==> src/rtl/gsensor_ctrl.sv <==
`default_nettype none
// ============================================================================
// Module   : gsensor_ctrl
// Purpose  : ADXL345 sequencer/arbiter in front of the 16-bit spi_serdes:
//            init writes, periodic X/Y/Z burst reads, host register access.
// Revision : 1.0 - initial release
// ============================================================================
module gsensor_ctrl #(
    parameter logic [15:0] SAMPLE_DIV      = 16'd50000,
    parameter logic [7:0]  BW_RATE_VAL     = 8'h0A,
    parameter logic [7:0]  DATA_FORMAT_VAL = 8'h0B,
    parameter logic [7:0]  POWER_CTL_VAL   = 8'h08
) (
    input  logic        spi_clk,
    input  logic        reset_n,
    output logic [15:0] ser_data_tx,
    output logic        ser_start,
    input  logic        ser_done,
    input  logic [7:0]  ser_data_rx,
    input  logic        host_req,
    input  logic [15:0] host_tx,
    output logic        host_ack,
    output logic [7:0]  host_rx,
    output logic        init_done,
    output logic [15:0] data_x,
    output logic [15:0] data_y,
    output logic [15:0] data_z,
    output logic        data_valid
);

    localparam logic [2:0] c_INIT_ISSUE = 3'd0;
    localparam logic [2:0] c_INIT_WAIT  = 3'd1;
    localparam logic [2:0] c_GAP        = 3'd2;
    localparam logic [2:0] c_IDLE       = 3'd3;
    localparam logic [2:0] c_HOST_ISSUE = 3'd4;
    localparam logic [2:0] c_HOST_WAIT  = 3'd5;
    localparam logic [2:0] c_RD_ISSUE   = 3'd6;
    localparam logic [2:0] c_RD_WAIT    = 3'd7;

    localparam logic [5:0] c_BW_RATE_ADDR     = 6'h2C;
    localparam logic [5:0] c_DATA_FORMAT_ADDR = 6'h31;
    localparam logic [5:0] c_POWER_CTL_ADDR   = 6'h2D;
    localparam logic [5:0] c_DATAX0_ADDR      = 6'h32;
    localparam logic [2:0] c_LAST_BYTE        = 3'd5;

    logic [2:0]  r_state;
    logic [2:0]  w_next_state;
    logic        r_ser_start;
    logic [15:0] r_ser_data_tx;
    logic [1:0]  r_step;
    logic [2:0]  r_byte_idx;
    logic        r_in_burst;
    logic [39:0] r_shadow;
    logic [15:0] r_tick_cnt;
    logic        r_sample_pend;
    logic        r_init_done;
    logic [7:0]  r_host_rx;
    logic [15:0] r_data_x;
    logic [15:0] r_data_y;
    logic [15:0] r_data_z;
    logic        r_data_valid;

    logic        w_issue;
    logic [15:0] w_tx_word;
    logic [2:0]  w_rd_idx;
    logic        w_burst_start;
    logic        w_tick_wrap;
    logic        w_host_ack;

    always_ff @(posedge spi_clk or negedge reset_n) begin
        if (!reset_n) begin
            r_state <= c_INIT_ISSUE;
        end else begin
            r_state <= w_next_state;
        end
    end

    // ISSUE states are left only once their start pulse has been driven, so
    // the post-reset INIT_ISSUE (entered with ser_start low) still issues.
    always_comb begin
        w_next_state = r_state;
        case (r_state)
            c_INIT_ISSUE: if (r_ser_start) w_next_state = c_INIT_WAIT;
            c_INIT_WAIT:  if (ser_done)    w_next_state = c_GAP;
            c_GAP: begin
                if (!r_init_done)    w_next_state = c_INIT_ISSUE;
                else if (r_in_burst) w_next_state = c_RD_ISSUE;
                else                 w_next_state = c_IDLE;
            end
            c_IDLE: begin
                if (r_init_done) begin
                    if (host_req)           w_next_state = c_HOST_ISSUE;
                    else if (r_sample_pend) w_next_state = c_RD_ISSUE;
                end
            end
            c_HOST_ISSUE: if (r_ser_start) w_next_state = c_HOST_WAIT;
            c_HOST_WAIT:  if (ser_done)    w_next_state = c_GAP;
            c_RD_ISSUE:   if (r_ser_start) w_next_state = c_RD_WAIT;
            c_RD_WAIT:    if (ser_done)    w_next_state = c_GAP;
            default:      w_next_state = c_INIT_ISSUE;
        endcase
    end

    always_comb begin
        w_issue       = 1'b0;
        w_tx_word     = r_ser_data_tx;
        w_rd_idx      = (r_state == c_IDLE) ? 3'd0 : r_byte_idx;
        w_burst_start = (r_state == c_IDLE) && (w_next_state == c_RD_ISSUE);
        w_host_ack    = (r_state == c_HOST_WAIT) && ser_done;
        case (w_next_state)
            c_INIT_ISSUE: begin
                w_issue = !r_ser_start;
                case (r_step)
                    2'd0:    w_tx_word = {2'b00, c_BW_RATE_ADDR, BW_RATE_VAL};
                    2'd1:    w_tx_word = {2'b00, c_DATA_FORMAT_ADDR, DATA_FORMAT_VAL};
                    default: w_tx_word = {2'b00, c_POWER_CTL_ADDR, POWER_CTL_VAL};
                endcase
            end
            c_HOST_ISSUE: begin
                w_issue   = !r_ser_start;
                w_tx_word = host_tx;
            end
            c_RD_ISSUE: begin
                w_issue   = !r_ser_start;
                w_tx_word = {2'b10, c_DATAX0_ADDR + {3'b000, w_rd_idx}, 8'h00};
            end
            default: begin
                w_issue = 1'b0;
            end
        endcase
    end

    assign w_tick_wrap = (r_tick_cnt == SAMPLE_DIV - 16'd1);

    always_ff @(posedge spi_clk or negedge reset_n) begin
        if (!reset_n) begin
            r_ser_start   <= 1'b0;
            r_ser_data_tx <= 16'h0000;
            r_step        <= 2'd0;
            r_byte_idx    <= 3'd0;
            r_in_burst    <= 1'b0;
            r_shadow      <= 40'h0;
            r_tick_cnt    <= 16'h0000;
            r_sample_pend <= 1'b0;
            r_init_done   <= 1'b0;
            r_host_rx     <= 8'h00;
            r_data_x      <= 16'h0000;
            r_data_y      <= 16'h0000;
            r_data_z      <= 16'h0000;
            r_data_valid  <= 1'b0;
        end else begin
            r_ser_start  <= w_issue;
            r_data_valid <= 1'b0;
            if (w_issue) begin
                r_ser_data_tx <= w_tx_word;
            end

            r_tick_cnt <= w_tick_wrap ? 16'h0000 : r_tick_cnt + 16'd1;
            // A tick landing on the burst-start cycle belongs to the next burst.
            if (w_burst_start) begin
                r_sample_pend <= 1'b0;
                r_in_burst    <= 1'b1;
                r_byte_idx    <= 3'd0;
            end
            if (w_tick_wrap) begin
                r_sample_pend <= 1'b1;
            end

            if ((r_state == c_INIT_WAIT) && ser_done) begin
                r_step <= r_step + 2'd1;
                if (r_step == 2'd2) begin
                    r_init_done <= 1'b1;
                end
            end

            if (w_host_ack && r_ser_data_tx[15]) begin
                r_host_rx <= ser_data_rx;
            end

            if ((r_state == c_RD_WAIT) && ser_done) begin
                r_byte_idx <= r_byte_idx + 3'd1;
                if (r_byte_idx == c_LAST_BYTE) begin
                    r_data_x     <= {r_shadow[15:8], r_shadow[7:0]};
                    r_data_y     <= {r_shadow[31:24], r_shadow[23:16]};
                    r_data_z     <= {ser_data_rx, r_shadow[39:32]};
                    r_data_valid <= 1'b1;
                    r_in_burst   <= 1'b0;
                end else begin
                    r_shadow <= {ser_data_rx, r_shadow[39:8]};
                end
            end
        end
    end

    assign ser_start   = r_ser_start;
    assign ser_data_tx = r_ser_data_tx;
    assign host_ack    = w_host_ack;
    assign host_rx     = r_host_rx;
    assign init_done   = r_init_done;
    assign data_x      = r_data_x;
    assign data_y      = r_data_y;
    assign data_z      = r_data_z;
    assign data_valid  = r_data_valid;

endmodule
`default_nettype wire

==> config.mk <==
export PLATFORM = ihp-sg13g2
export DESIGN_NAME = gsensor_ctrl
export DESIGN_NICKNAME = d
export VERILOG_FILES = /design/src/rtl/gsensor_ctrl.sv
export SDC_FILE = /design/constraint.sdc
export NUM_CORES = 1
export LEC_CHECK = 0
export ABC_AREA = 1
export BUFFER_PORTS_ARGS = -buffer_cell sg13g2_buf_2
export CAP_MARGIN = 25
export CORE_AREA = 24 24 142 192
export CTS_BUF_LIST = sg13g2_buf_4 sg13g2_buf_8
export CTS_CLUSTER_DIAMETER = 40
export DETAILED_ROUTE_END_ITERATION = 6
export DIE_AREA = 0 0 166 216
export PLACE_DENSITY = 0.91
export SLEW_MARGIN = 5
export SYNTH_ARGS = -nofsm -noshare
export SYNTH_HDL_FRONTEND = slang
export SYNTH_SLANG_ARGS = --single-unit
export TNS_END_PERCENT = 50
==> constraint.sdc <==
create_clock -name spi_clk -period 1.6 [get_ports spi_clk]
set_input_delay 0.16 -clock spi_clk [delete_from_list [all_inputs] [get_ports spi_clk]]
set_output_delay 0.16 -clock spi_clk [all_outputs]
set_load 0.005 [all_outputs]
Word-level counts from Yosys, hierarchy flattened
Cells that the tools add are included. Widths: inputs -> output; s select.

Bits in registers: 141. Word-level logic and storage cells: 75. Output and inout bits: 76.

Multiplexer cells: 24. Eq/ne operators: 13. Reductions and logical operators: 18. Add/subtract/negate cells: 4. Bitwise logic cells: 1.

Operators with widths (number): $pmux 16 s3 (1); $mux 3 (12); $pmux 13 s2 (1); $eq 3x3->1 const B (7); $pmux 3 s6 (1); $add 16x1->16 const B (1); $eq 16x16->1 const B (1); $mux 16 (1); $mux 1 (8); $reduce_and 2->1 (4); $add 5x4->6 const A (1); $eq 3x2->1 const B (2); $logic_not 3->1 (2); $reduce_or 3->1 (2); $logic_and 1x1->1 (5); $reduce_bool 2->1 (2); $add 3x1->3 const B (1); $eq 3x1->1 const B (1); $reduce_bool 3->1 (1); $add 2x1->2 const B (1); $eq 2x1->1 const B (1); $eq 2x2->1 const B (1); $logic_not 2->1 (1); $logic_not 1->1 (1); $not 1->1 (1).

Depth between registers and ports, before layout
Gate-level depths: netlist (run 1).

Depth after elaboration: 9. Gate-level depth with buffers: 13.

Worst setup path before layout (run 1)
No wires, ideal clock.

Kind: reg2reg. Start point: register r_tick_cnt[0]. End point: register r_tick_cnt[15]. Library setup time: 0.119 ns. Period minus slack after synthesis: 1.404 ns. Stages on the path, launching flop included: 10. Arrival time: 1.285 ns. Buffers on the path: 0. Slack: 0.196 ns. Cell sequence: dfrbpq_1 -> nand2_2 -> nor3_2 -> nand4_1 -> nor3_2 -> nand3_1 -> nor3_2 -> nand2_2 -> nand2b_2 -> nor2b_2.

Word-level cells in the longest chain between the ends: 2. Elaborated cells on any way between the ends: 3.

Ends and longest elaborated chain: start: declaration (RTL line 54) `logic [15:0] r_tick_cnt;`; start signal: assignment (RTL line 158) `r_tick_cnt <= w_tick_wrap ? 16'h0000 : r_tick_cnt + 16'd1;`; $add 16x1->16 or $eq 16x16->1 (tied branches) (RTL line 158, 133); $mux 16 (*) (RTL line 158).

Mark *: on every way between the ends. The rest lies on a longest branch, timed or not. A chain may end at the register's enable or synchronous reset.

Final worst setup path (run 1)
Start point: register r_state[2]. End point: register r_ser_data_tx[5], in the netlist ser_data_tx[5].

Word-level cells in the longest chain between the ends: 8. Elaborated cells on any way between the ends: 25.

Ends and longest elaborated chain: start: declaration (RTL line 46) `logic [2:0] r_state;`; start signal: assignment (RTL line 72) `r_state <= c_INIT_ISSUE;`; start signal: assignment (RTL line 74) `r_state <= w_next_state;`; $mux 3 (RTL line 93) `else if (r_sample_pend) w_next_state = c_RD_ISSUE;`; $mux 3 (RTL line 92) `if (host_req) w_next_state = c_HOST_ISSUE;`; $mux 3 (RTL line 91) `if (r_init_done) begin`; $pmux 3 s6 (*) (RTL line 82) `case (r_state)`; via w_next_state[2] (RTL line 47) `logic [2:0] w_next_state;`; $eq 3x3->1 or $logic_not 3->1 (tied branches) (RTL line 110) `case (w_next_state)`; $reduce_or 3->1 (no line); $mux 1; $reduce_and 2->1 (no line); end signal: assignment (RTL line 155) `r_ser_data_tx <= w_tx_word;`; end: declaration (RTL line 49) `logic [15:0] r_ser_data_tx;`.

Mark *: on every way through the listed nets, which the timed path passes. The rest lies on a longest branch.

==> results.toml, run 1 <==
[worst_setup_path]
timing.setup.critical_path_class = "reg -> reg"
r2r_slack_ns = 0.07
critPathMaxFanout = 8
critical_path_startpoint = "r_state[2]"
worst_setup_path_end_kind = "flip-flop"
cp.required_ns = 1.76
critPathCapture = "ser_data_tx[5]"
cp-start-kind = "flip-flop"
reg_to_reg_end = "ser_data_tx[5]"
timing.rr.start = "r_state[2]"
crit_arrival_ns = 1.69
worst_r2r_path_depth = 12

[pwr]
power_switching_mw = 3.10
cellPowerDensity_mw_per_mm2 = 979
power_switching_share_pct = 24.3
power_share_of_the_sequential_group_pct = 54.3
vdd_drop_max_mv = 11.0
power.clock.fraction_pct = 26.8
leakage_nw = 490
power_frac_comb_pct = 18.9
cellInternalPower_mw = 9.66

[floorplanning]
dieHeight_um = 216
floorplan.initialDensity_pct = 54.6
die_area_mm2 = 0.0359
floorplan.rows = 43
die_x_um = 166
tapcell.inserted = 0
core_area_mm2 = 0.0191
floorplan.io_pins = 104

[synth]
synth.cell_area_mm2 = 0.0104
synth-xor-area-share_pct = 1.11
yosys-mux-area-fraction_pct = 1.39
ys_seq_elements = 141
count_of_warnings_emitted_by_yosys = 1
synth_compound_area_share_pct = 11.1
gate_count_of_the_mapped_netlist = 575
syn-num-nets = 603
synth.lib_cells_used.distinct = 26
dominant_combinational_cell_family_by_area_after_synthesis = "simple AND/OR/NAND/NOR gates"
post_synth.cell_area_avg_um2 = 18.2
synth-simple-area-share_pct = 14.5
synth_sequential_area_ratio_pct = 66.1

[cts]
ctsLongestPathBuffers = 3
cts_root_buffer = "sg13g2_buf_8"
insertion_delay_ns = 0.30
cts_buffers = 49
cts.sinks = 141
cts_tree = "done"
path_clk_slew_ns = 0.03
cts-htree-levels = 5

[cells_and_area]
ff_latch_area_mm2 = 0.00691
design.final.nets = 808
final_cell_mix = "sg13g2_dfrbpq_1 (138), sg13g2_buf_2 (112), sg13g2_inv_1 (86)"
mostFrequentLayoutCell = "sg13g2_dfrbpq_1"
multi_input_comb_area_mm2 = 0.00296
flow.area_growth_from_synthesis_pct = 24.8
final_core_util_pct = 68.2
layout.filler_cells = 809
insertedDiodeCount = 0
layout-drive-gt1-share_pct = 23.4

[place]
io_buffers = 103
preCtsSetupSlack_ns = -0.0537
detailedPlacementHpwl_mm = 15.5
place_congestion = 0.574

[timing]
post-route-period-util_pct = 95.9
drv_fanout = 1
final_hold_viol_count = 0
tightest_slew_ns = 0.273
clock.fmax_ghz = 0.652
worst_slack_ns = 0.0655
final_max_slew_viol_count = 0
rsz_0062_raised_after_global_routing = "yes"
fin_crit_ns = 1.53
finalSetupViolCount = 0
timing.slew.headroom_pct = 89.1
clock-skew-final_ns = 0.00700

[route]
routed_wire_length_per_instance_um = 28.1
detailedRoute.firstIterationViolations = 272
viasPerCell = 6.22
wl_metal4_mm = 1.31
wire_length_on_metal3_mm = 9.06
remaining_drc_errors = 0
wirelength_metal2_mm = 11.9
detail_route.wirelength_mm = 22.3
drt_pass1_iterations = 5
postRouteAntennaNets = 0
route.vias.total = 4919

[global_route]
antenna_found_initial = 0
grt_first_pass_wirelength_mm = 34.6
first_global_vias = 4862
grt_start_max_net_pins = 17
gr-usage-all-layers_pct = 8.35
grt_overflow = 0

[flow_run]
cap_viol_max_count = 0

[run_status]
run_status = "finished, violations left"
failing_checks = "max-fanout violations"

[min_path]
hold_path_class = "in -> reg"
-- per-layer routing --
layer   vias to the layer above  track usage, %  part of all wire [%]
Metal1                     2390               -                     -
Metal5                        -               0                 0.027
Metal4                        4           0.378                   5.9
Metal2                     2316            22.3                    53
Metal3                      209            11.9                    41
-- flip-flops by register name (all words and copies together), names as in the netlist --
signal	cells
r_shadow	40
data_z	16
r_tick_cnt	16
r_byte_idx	3
r_state	3
data_x	16
r_step	2
data_y	16
data_valid	1
host_rx	8
r_sample_pend	1
r_in_burst	1
ser_start	1
ser_data_tx	16
init_done	1
-- worst min-delay path by stage --
stage | startpoint | to | cells after the start
after floorplan | reset_n | data_valid | 0
after global placement | r_tick_cnt[1] | r_tick_cnt[1] | 1
after detailed placement | r_tick_cnt[1] | r_tick_cnt[1] | 1
after CTS | host_tx[6] | ser_data_tx[6] | 3
after global routing | host_tx[6] | ser_data_tx[6] | 3
final | host_tx[13] | ser_data_tx[13] | 3
-- cells by family after synthesis --
logic type,Yosys count
buffers and inverters,101
multiplexers,8
AO/OA/AOI/OAI,127
XOR/XNOR,8
flip-flops,141
AND/OR/NAND/NOR,190
-- cell usage after synthesis (all sizes together) --
cell / instances / share of area (%)
nor2b: 4 / 0.38
dfrbpq: 141 / 66
nand2: 85 / 6.0
o21ai: 68 / 5.9
mux2: 8 / 1.4
and2: 3 / 0.26
nand3: 12 / 1.0
a21o: 1 / 0.12
nand2b: 2 / 0.23
xnor2: 4 / 0.56
xor2: 4 / 0.56
and3: 1 / 0.12
nor2: 67 / 4.7
a22oi: 4 / 0.42
nor3: 13 / 1.5
a21oi: 54 / 4.7
inv: 77 / 4.0
buf: 24 / 1.7
nand4: 1 / 0.10
nor4: 2 / 0.21
-- power groups by stage --
stage                     Sequential [mW]  Clock [mW]  Combinational (mW)
after floorplan                      6.80           0                1.23
after global routing                 7.02        3.62                2.70
after detailed placement             6.91           0                2.27
final                                6.93        3.42                2.41
after CTS                            6.90        3.42                2.35
after global placement               6.87           0                2.13
-- critical path, cell delays in order, from the launching register on --
cell and delay [ns]:
sg13g2_dfrbpq_2 0.21, sg13g2_inv_2 0.05, sg13g2_nand2_2 0.06, sg13g2_inv_2 0.05, sg13g2_nand3_1 0.13, sg13g2_o21ai_1 0.19, sg13g2_nand3_1 0.12, sg13g2_buf_2 0.12
sg13g2_nor2_2 0.08, sg13g2_inv_2 0.05, sg13g2_nor2_2 0.16, sg13g2_nand2_1 0.11, sg13g2_o21ai_1 0.07
-- area by class of cell --
cell class / instances / area share, %
Sequential cell: 141 / 53.0
Clock buffer: 49 / 8.87
Multi-Input combinational cell: 333 / 22.7
Clock inverter: 13 / 0.543
Inverter: 77 / 3.27
Timing Repair Buffer: 178 / 11.6
-- metrics by stage --
step           setup TNS, ns  power [mW]  hold slack (ns)  area [um2]  cells
2_1_floorplan              0        8.02            0.257       10400    575
3_3_place_gp               0        9.00            0.269       11700    724
3_5_place_dp          -0.149        9.18            0.271       11700    724
4_1_cts                    0        12.7           0.0202       13000    789
5_1_grt              -0.0109        13.3           0.0129       13000    791
6_report                   0        12.8           0.0417       13000    791
-- what timing repair did --
action                                  in CTS  in global routing
pin swaps                                    2                  4
endpoints found under the setup margin       9                 90
setup buffers                                3                  2
hold buffers                                 0                  0
gates resized for setup                      0                 12
Power figures use the tool's default switching activity.
==> run 2: changes to the inputs <==
--- a/config.mk
+++ b/config.mk
@@ -14,7 +14,6 @@
 export DETAILED_ROUTE_END_ITERATION = 6
 export DIE_AREA = 0 0 166 216
 export PLACE_DENSITY = 0.91
-export SLEW_MARGIN = 5
 export SYNTH_ARGS = -nofsm -noshare
 export SYNTH_HDL_FRONTEND = slang
 export SYNTH_SLANG_ARGS = --single-unit
==> constraint.sdc (replaced) <==
create_clock -name spi_clk -period 1.5 [get_ports spi_clk]
set_input_delay 0.15 -clock spi_clk [delete_from_list [all_inputs] [get_ports spi_clk]]
set_output_delay 0.15 -clock spi_clk [all_outputs]
set_load 0.005 [all_outputs]
==> run 2 against run 1 <==
Against the previous run: the run ends with max-fanout violations, negative setup slack unresolved; critical path depth increased by 2; flip-flop and latch count unchanged; register-to-register slack got worse by 0.09 ns; utilization increased by 1.3 points; combinational power increased by 23%; clock skew increased by 0.0049 ns; total power increased by 9.9%; die area unchanged; sequential power increased by 6.6%; largest cell class unchanged.
==> results.toml, run 2 (synthesized netlist as in run 1, its figures left out) <==
[run_status]
run_status = "finished, violations left"
failing_checks = "max-fanout violations, negative setup slack"

[floorplanning]
dieHeight_um = 216
die_area_mm2 = 0.0359
tapcell.inserted = 0
floorplan.rows = 43
floorplan.io_pins = 104
core_area_mm2 = 0.0191
floorplan.initialDensity_pct = 54.6
die_x_um = 166

[cells_and_area]
layout.filler_cells = 774
design.final.nets = 827
largest_reg_flops = 40
mostFrequentLayoutCell = "sg13g2_dfrbpq_1"
largest_register = "r_shadow"
ff_latch_area_mm2 = 0.00691
multi_input_comb_area_mm2 = 0.00299
final_cell_mix = "sg13g2_dfrbpq_1 (138), sg13g2_buf_2 (114), sg13g2_inv_1 (87)"
layout-drive-gt1-share_pct = 24.7
flow.area_growth_from_synthesis_pct = 27.1
insertedDiodeCount = 0

[worst_setup_path]
cp.required_ns = 1.67
worst_setup_path_end_kind = "flip-flop"
worst_path_largest_cell_delay_ns = 0.20
critPathMaxFanout = 7
timing.critical_path.slowest_stage_cell = "sg13g2_dfrbpq_2"
chain_of_cells_forming_the_critical_path = "inv_4, nand2_2, inv_2, nand3_1, o21ai_1, buf_2, nand3_1, buf_4, nor2_2, inv_2, nor2_2, buf_8, buf_1, a22oi_1"
cp-start-kind = "flip-flop"
crit_arrival_ns = 1.69
timing.setup.critical_path_class = "reg -> reg"

[min_path]
hold_path_class = "in -> reg"

[cts]
insertion_delay_ns = 0.31
cts.sinks = 141
cts_hold_repair.buffers = 0
cts_root_buffer = "sg13g2_buf_8"
cts_buffers = 49
cts_tree = "done"
path_clk_slew_ns = 0.03
ctsLongestPathBuffers = 3
cts-htree-levels = 5

[timing]
post-route-period-util_pct = 102
final_hold_viol_count = 0
worst_slack_ns = -0.0284
clock-skew-final_ns = 0.0119
timing.slew.headroom_pct = 89.5
final_max_slew_viol_count = 0
finalSetupViolCount = 8
drv_fanout = 1
fin_crit_ns = 1.53
clock.fmax_ghz = 0.654
tightest_slew_ns = 0.264

[route]
routed_wire_length_per_instance_um = 29.3
route.vias.total = 5037
remaining_drc_errors = 0
viasPerCell = 6.22
detailedRoute.firstIterationViolations = 355
detail_route.wirelength_mm = 23.7
postRouteAntennaNets = 0
drt_pass1_iterations = 5

[pwr]
leakage_nw = 481
vdd_drop_max_mv = 13.5
totalPowerFinal_mw = 14.0
cellPowerDensity_mw_per_mm2 = 1060

[global_route]
grt_overflow = 0
gr-usage-all-layers_pct = 8.30
first_global_vias = 4938
antenna_found_initial = 0
grt_first_pass_wirelength_mm = 34.7
grt_start_max_net_pins = 17

[flow_run]
cap_viol_max_count = 0

[place]
io_buffers = 103
detailedPlacementHpwl_mm = 15.9
place_congestion = 0.566
preCtsSetupSlack_ns = -0.0984
## run 2: changes by cell type in the layout (fill, tap and decap cells not counted)
| cell | delta |
|---|---|
| sg13g2_inv_4 | +1 |
| sg13g2_buf_1 | +12 |
| sg13g2_a21oi_1 | -1 |
| sg13g2_nor2_2 | +1 |
| sg13g2_a21oi_2 | +1 |
| sg13g2_nand2_1 | -7 |
| sg13g2_buf_8 | +3 |
| sg13g2_inv_2 | -2 |
| sg13g2_nand2_2 | +7 |
| sg13g2_inv_1 | +1 |
| sg13g2_buf_4 | +2 |
| sg13g2_nor2_1 | -1 |
| sg13g2_buf_2 | +2 |
## run 2: metal layers
metal	up-vias	global-route usage (%)	wire length [um]
Metal2	2359	22.4	12800
Metal3	243	11.7	9450
Metal4	4	0.330	1490
Metal5	-	0	5
Metal1	2431	-	-
## run 2: critical path: cells and delay by family (launching register included)
kind,cells,cell delay [ns]
buffers and inverters,7,0.54
AND/OR/NAND/NOR,5,0.45
flip-flops,1,0.20
AO/OA/AOI/OAI,2,0.18
## run 2: repair_timing
action,4_1_cts,5_1_grt
gates cloned,0,0
setup buffers,16,12
setup endpoints to repair,21,34
gates resized for setup,3,21
pin swaps,4,5
## run 2: power breakdown
part	internal [mW]	switching, mW
Sequential	6.87	0.522
Combinational	1.21	1.76
Clock	2.41	1.25
Total	10.5	3.53
## run 2: worst paths after layout
check | from | to | slack [ns] | cells after the start
max | r_state[2] | ser_data_tx[13] | -0.03 | 14
min | host_tx[14] | ser_data_tx[14] | 0.03 | 3
max reg2reg | r_state[2] | ser_data_tx[13] | -0.03 | 14
min reg2reg | r_tick_cnt[1] | r_tick_cnt[1] | 0.28 | 1
max in group asynchronous | reset_n | data_x[9] | 0.84 | 3
min in group asynchronous | reset_n | data_x[13] | 0.09 | 1
## run 2: layout make-up
| class | instances | share of cell area [%] |
|---|---|---|
| Clock inverter | 13 | 0.533 |
| Clock buffer | 49 | 8.70 |
| Timing Repair Buffer | 197 | 12.9 |
| Sequential cell | 141 | 52.1 |
| Multi-Input combinational cell | 333 | 22.5 |
| Inverter | 77 | 3.22 |
## run 2: metrics by stage
| stage | cells | setup TNS, ns | util, % | cell area [um2] | hold slack [ns] |
|---|---|---|---|---|---|
| finish | 810 | -0.105 | 69.5 | 13300 | 0.0279 |
| global route | 810 | -1.26 | 69.5 | 13300 | 0.0233 |
| CTS | 801 | 0 | 68.7 | 13100 | 0.0181 |
| detailed placement | 723 | -0.824 | 61.6 | 11800 | 0.278 |
| global placement | 723 | 0 | 61.6 | 11800 | 0.269 |
| floorplan | 575 | 0 | - | 10400 | 0.247 |
==> run 3: changes to the inputs <==
--- a/config.mk
+++ b/config.mk
@@ -8,12 +8,13 @@
 export ABC_AREA = 1
 export BUFFER_PORTS_ARGS = -buffer_cell sg13g2_buf_2
 export CAP_MARGIN = 25
-export CORE_AREA = 24 24 142 192
+export CORE_AREA = 24 24 151 179
 export CTS_BUF_LIST = sg13g2_buf_4 sg13g2_buf_8
 export CTS_CLUSTER_DIAMETER = 40
 export DETAILED_ROUTE_END_ITERATION = 6
-export DIE_AREA = 0 0 166 216
+export DIE_AREA = 0 0 175 203
 export PLACE_DENSITY = 0.91
+export SKIP_LAST_GASP = 1
 export SYNTH_ARGS = -nofsm -noshare
 export SYNTH_HDL_FRONTEND = slang
 export SYNTH_SLANG_ARGS = --single-unit
==> run 3 against run 2 <==
Against the previous run: the run ends with max-fanout violations unresolved; die area is 0.92% lower; first-iteration DRC count decreased by 2.0%; largest cell class unchanged; clock skew fell by 0.0060 ns; via count is 2.0% lower; clock power decreased by 1%; non-clock buffer count up 8; critical path type unchanged; final area about the same.
==> results.toml, run 3 (synthesized netlist as in run 1, its figures left out) <==
[worst_setup_path]
worst_setup_path_end_kind = "flip-flop"
crit_arrival_ns = 1.67
critPathMaxFanout = 8
cp-start-kind = "flip-flop"
cp.required_ns = 1.68
timing.setup.critical_path_class = "reg -> reg"

[global_route]
grt_start_max_net_pins = 17
grt_first_pass_wirelength_mm = 33.8
gr-usage-all-layers_pct = 8.13
antenna_found_initial = 0
first_global_vias = 5025
grt_overflow = 0

[timing]
clock-skew-final_ns = 0.00585
rsz_0062_raised_after_global_routing = "yes"
final_hold_viol_count = 0
tightest_slew_ns = 0.282
post-route-period-util_pct = 99.3
worst_slack_ns = 0.0109
final_max_slew_viol_count = 0
fin_crit_ns = 1.49
clock.fmax_ghz = 0.672
drv_fanout = 1
timing.slew.headroom_pct = 88.8
finalSetupViolCount = 0

[place]
detailedPlacementHpwl_mm = 15.7
placedInstanceArea_mm2 = 0.0118
place_congestion = 0.574
io_buffers = 103
preCtsSetupSlack_ns = -0.165

[cells_and_area]
insertedDiodeCount = 0
final_cell_mix = "sg13g2_dfrbpq_1 (138), sg13g2_buf_2 (110), sg13g2_buf_1 (91)"
design.final.nets = 835
layout-drive-gt1-share_pct = 23.7
final_core_util_pct = 69.3
largest_register = "r_shadow"
largest_reg_flops = 40
fin_area_mm2 = 0.0133
layout.filler_cells = 816
flow.area_growth_from_synthesis_pct = 27.2
mostFrequentLayoutCell = "sg13g2_dfrbpq_1"

[floorplanning]
core_area_mm2 = 0.0192
dieHeight_um = 203
tapcell.inserted = 0
floorplan.io_pins = 104
die_x_um = 175
die_area_mm2 = 0.0355
floorplan.rows = 40
floorplan.initialDensity_pct = 54.5

[cts]
cts_root_buffer = "sg13g2_buf_8"
path_clk_slew_ns = 0.03
ctsLongestPathBuffers = 3
cts_buffers = 49
cts.sinks = 141
cts-htree-levels = 5
insertion_delay_ns = 0.30
cts_tree = "done"

[route]
postRouteAntennaNets = 0
wire_length_on_metal3_mm = 8.68
routed_wire_length_per_instance_um = 26.9
viasPerCell = 6.04
wirelength_metal2_mm = 12.0
detail_route.wirelength_mm = 22.0
detailedRoute.firstIterationViolations = 348
remaining_drc_errors = 0
wl_metal4_mm = 1.28
route.vias.total = 4938
drt_pass1_iterations = 4

[flow_run]
cap_viol_max_count = 0

[run_status]
run_status = "finished, violations left"
failing_checks = "max-fanout violations"

[pwr]
leakage_nw = 475
vdd_drop_max_mv = 15.1
cellPowerDensity_mw_per_mm2 = 1040

[min_path]
hold_path_class = "in -> reg"
run 3: cell count changes in the layout (fill, tap and decap cells not counted), sizes merged:
cell  delta
buf      +8
run 3: timing repair:
action | in CTS | in global routing
setup endpoints to repair | 22 | 32
hold buffers | 0 | 0
setup buffers | 16 | 13
resized for setup | 6 | 16
pin swaps | 3 | 6
run 3: area by class of cell:
class | count | area [um2] | share of cell area, %
Sequential cell | 141 | 6910 | 52.0
Multi-Input combinational cell | 333 | 2980 | 22.4
Timing Repair Buffer | 205 | 1730 | 13.1
Clock buffer | 49 | 1160 | 8.70
Inverter | 77 | 430 | 3.24
Clock inverter | 13 | 70.8 | 0.533
run 3: routing by layer:
layer	GRT usage [%]	up-vias	share of wire (%)
Metal1	-	2447	-
Metal2	21.7	2309	55
Metal3	11.5	180	39
Metal4	0.508	2	5.8
Metal5	0	-	0.21
run 3: power breakdown:
part | total (mW) | internal (mW) | switching [mW]
registers | 7.38 | 6.87 | 0.503
logic | 2.84 | 1.19 | 1.65
clock network | 3.62 | 2.41 | 1.21
run 3: worst max-delay path, cell delays in order, from the launching register on:
cell             delay [ns]
sg13g2_dfrbpq_2        0.19
sg13g2_inv_2           0.05
sg13g2_nand2_2         0.06
sg13g2_inv_2           0.04
sg13g2_nand3_1         0.13
sg13g2_o21ai_1         0.20
sg13g2_buf_1           0.12
sg13g2_nor2_1          0.05
sg13g2_nor3_2          0.16
sg13g2_buf_2           0.16
sg13g2_buf_1           0.13
sg13g2_o21ai_1         0.08
run 3: path summary, 6_finish.rpt:
path	start	to	slack [ns]	cells after the start
max in group asynchronous	reset_n	r_shadow[1]	0.90	3
worst min register to register	r_tick_cnt[1]	r_tick_cnt[1]	0.28	1
worst max register to register	r_state[2]	ser_data_tx[14]	0.01	11
worst min-delay path	host_tx[5]	ser_data_tx[5]	0.02	3
min in group asynchronous	reset_n	r_shadow[11]	0.21	2
worst max-delay path	r_state[2]	ser_data_tx[14]	0.01	11
run 3: metrics by stage:
| step | setup TNS [ns] | total power, mW | std cells | hold slack [ns] |
|---|---|---|---|---|
| floorplan | 0 | 8.56 | 575 | 0.247 |
| global placement | 0 | 9.60 | 731 | 0.268 |
| detailed placement | -2.09 | 9.83 | 731 | 0.271 |
| CTS | 0 | 13.6 | 808 | 0.00397 |
| global route | -0.398 | 14.4 | 818 | 0.00533 |
| finish | 0 | 13.8 | 818 | 0.0200 |
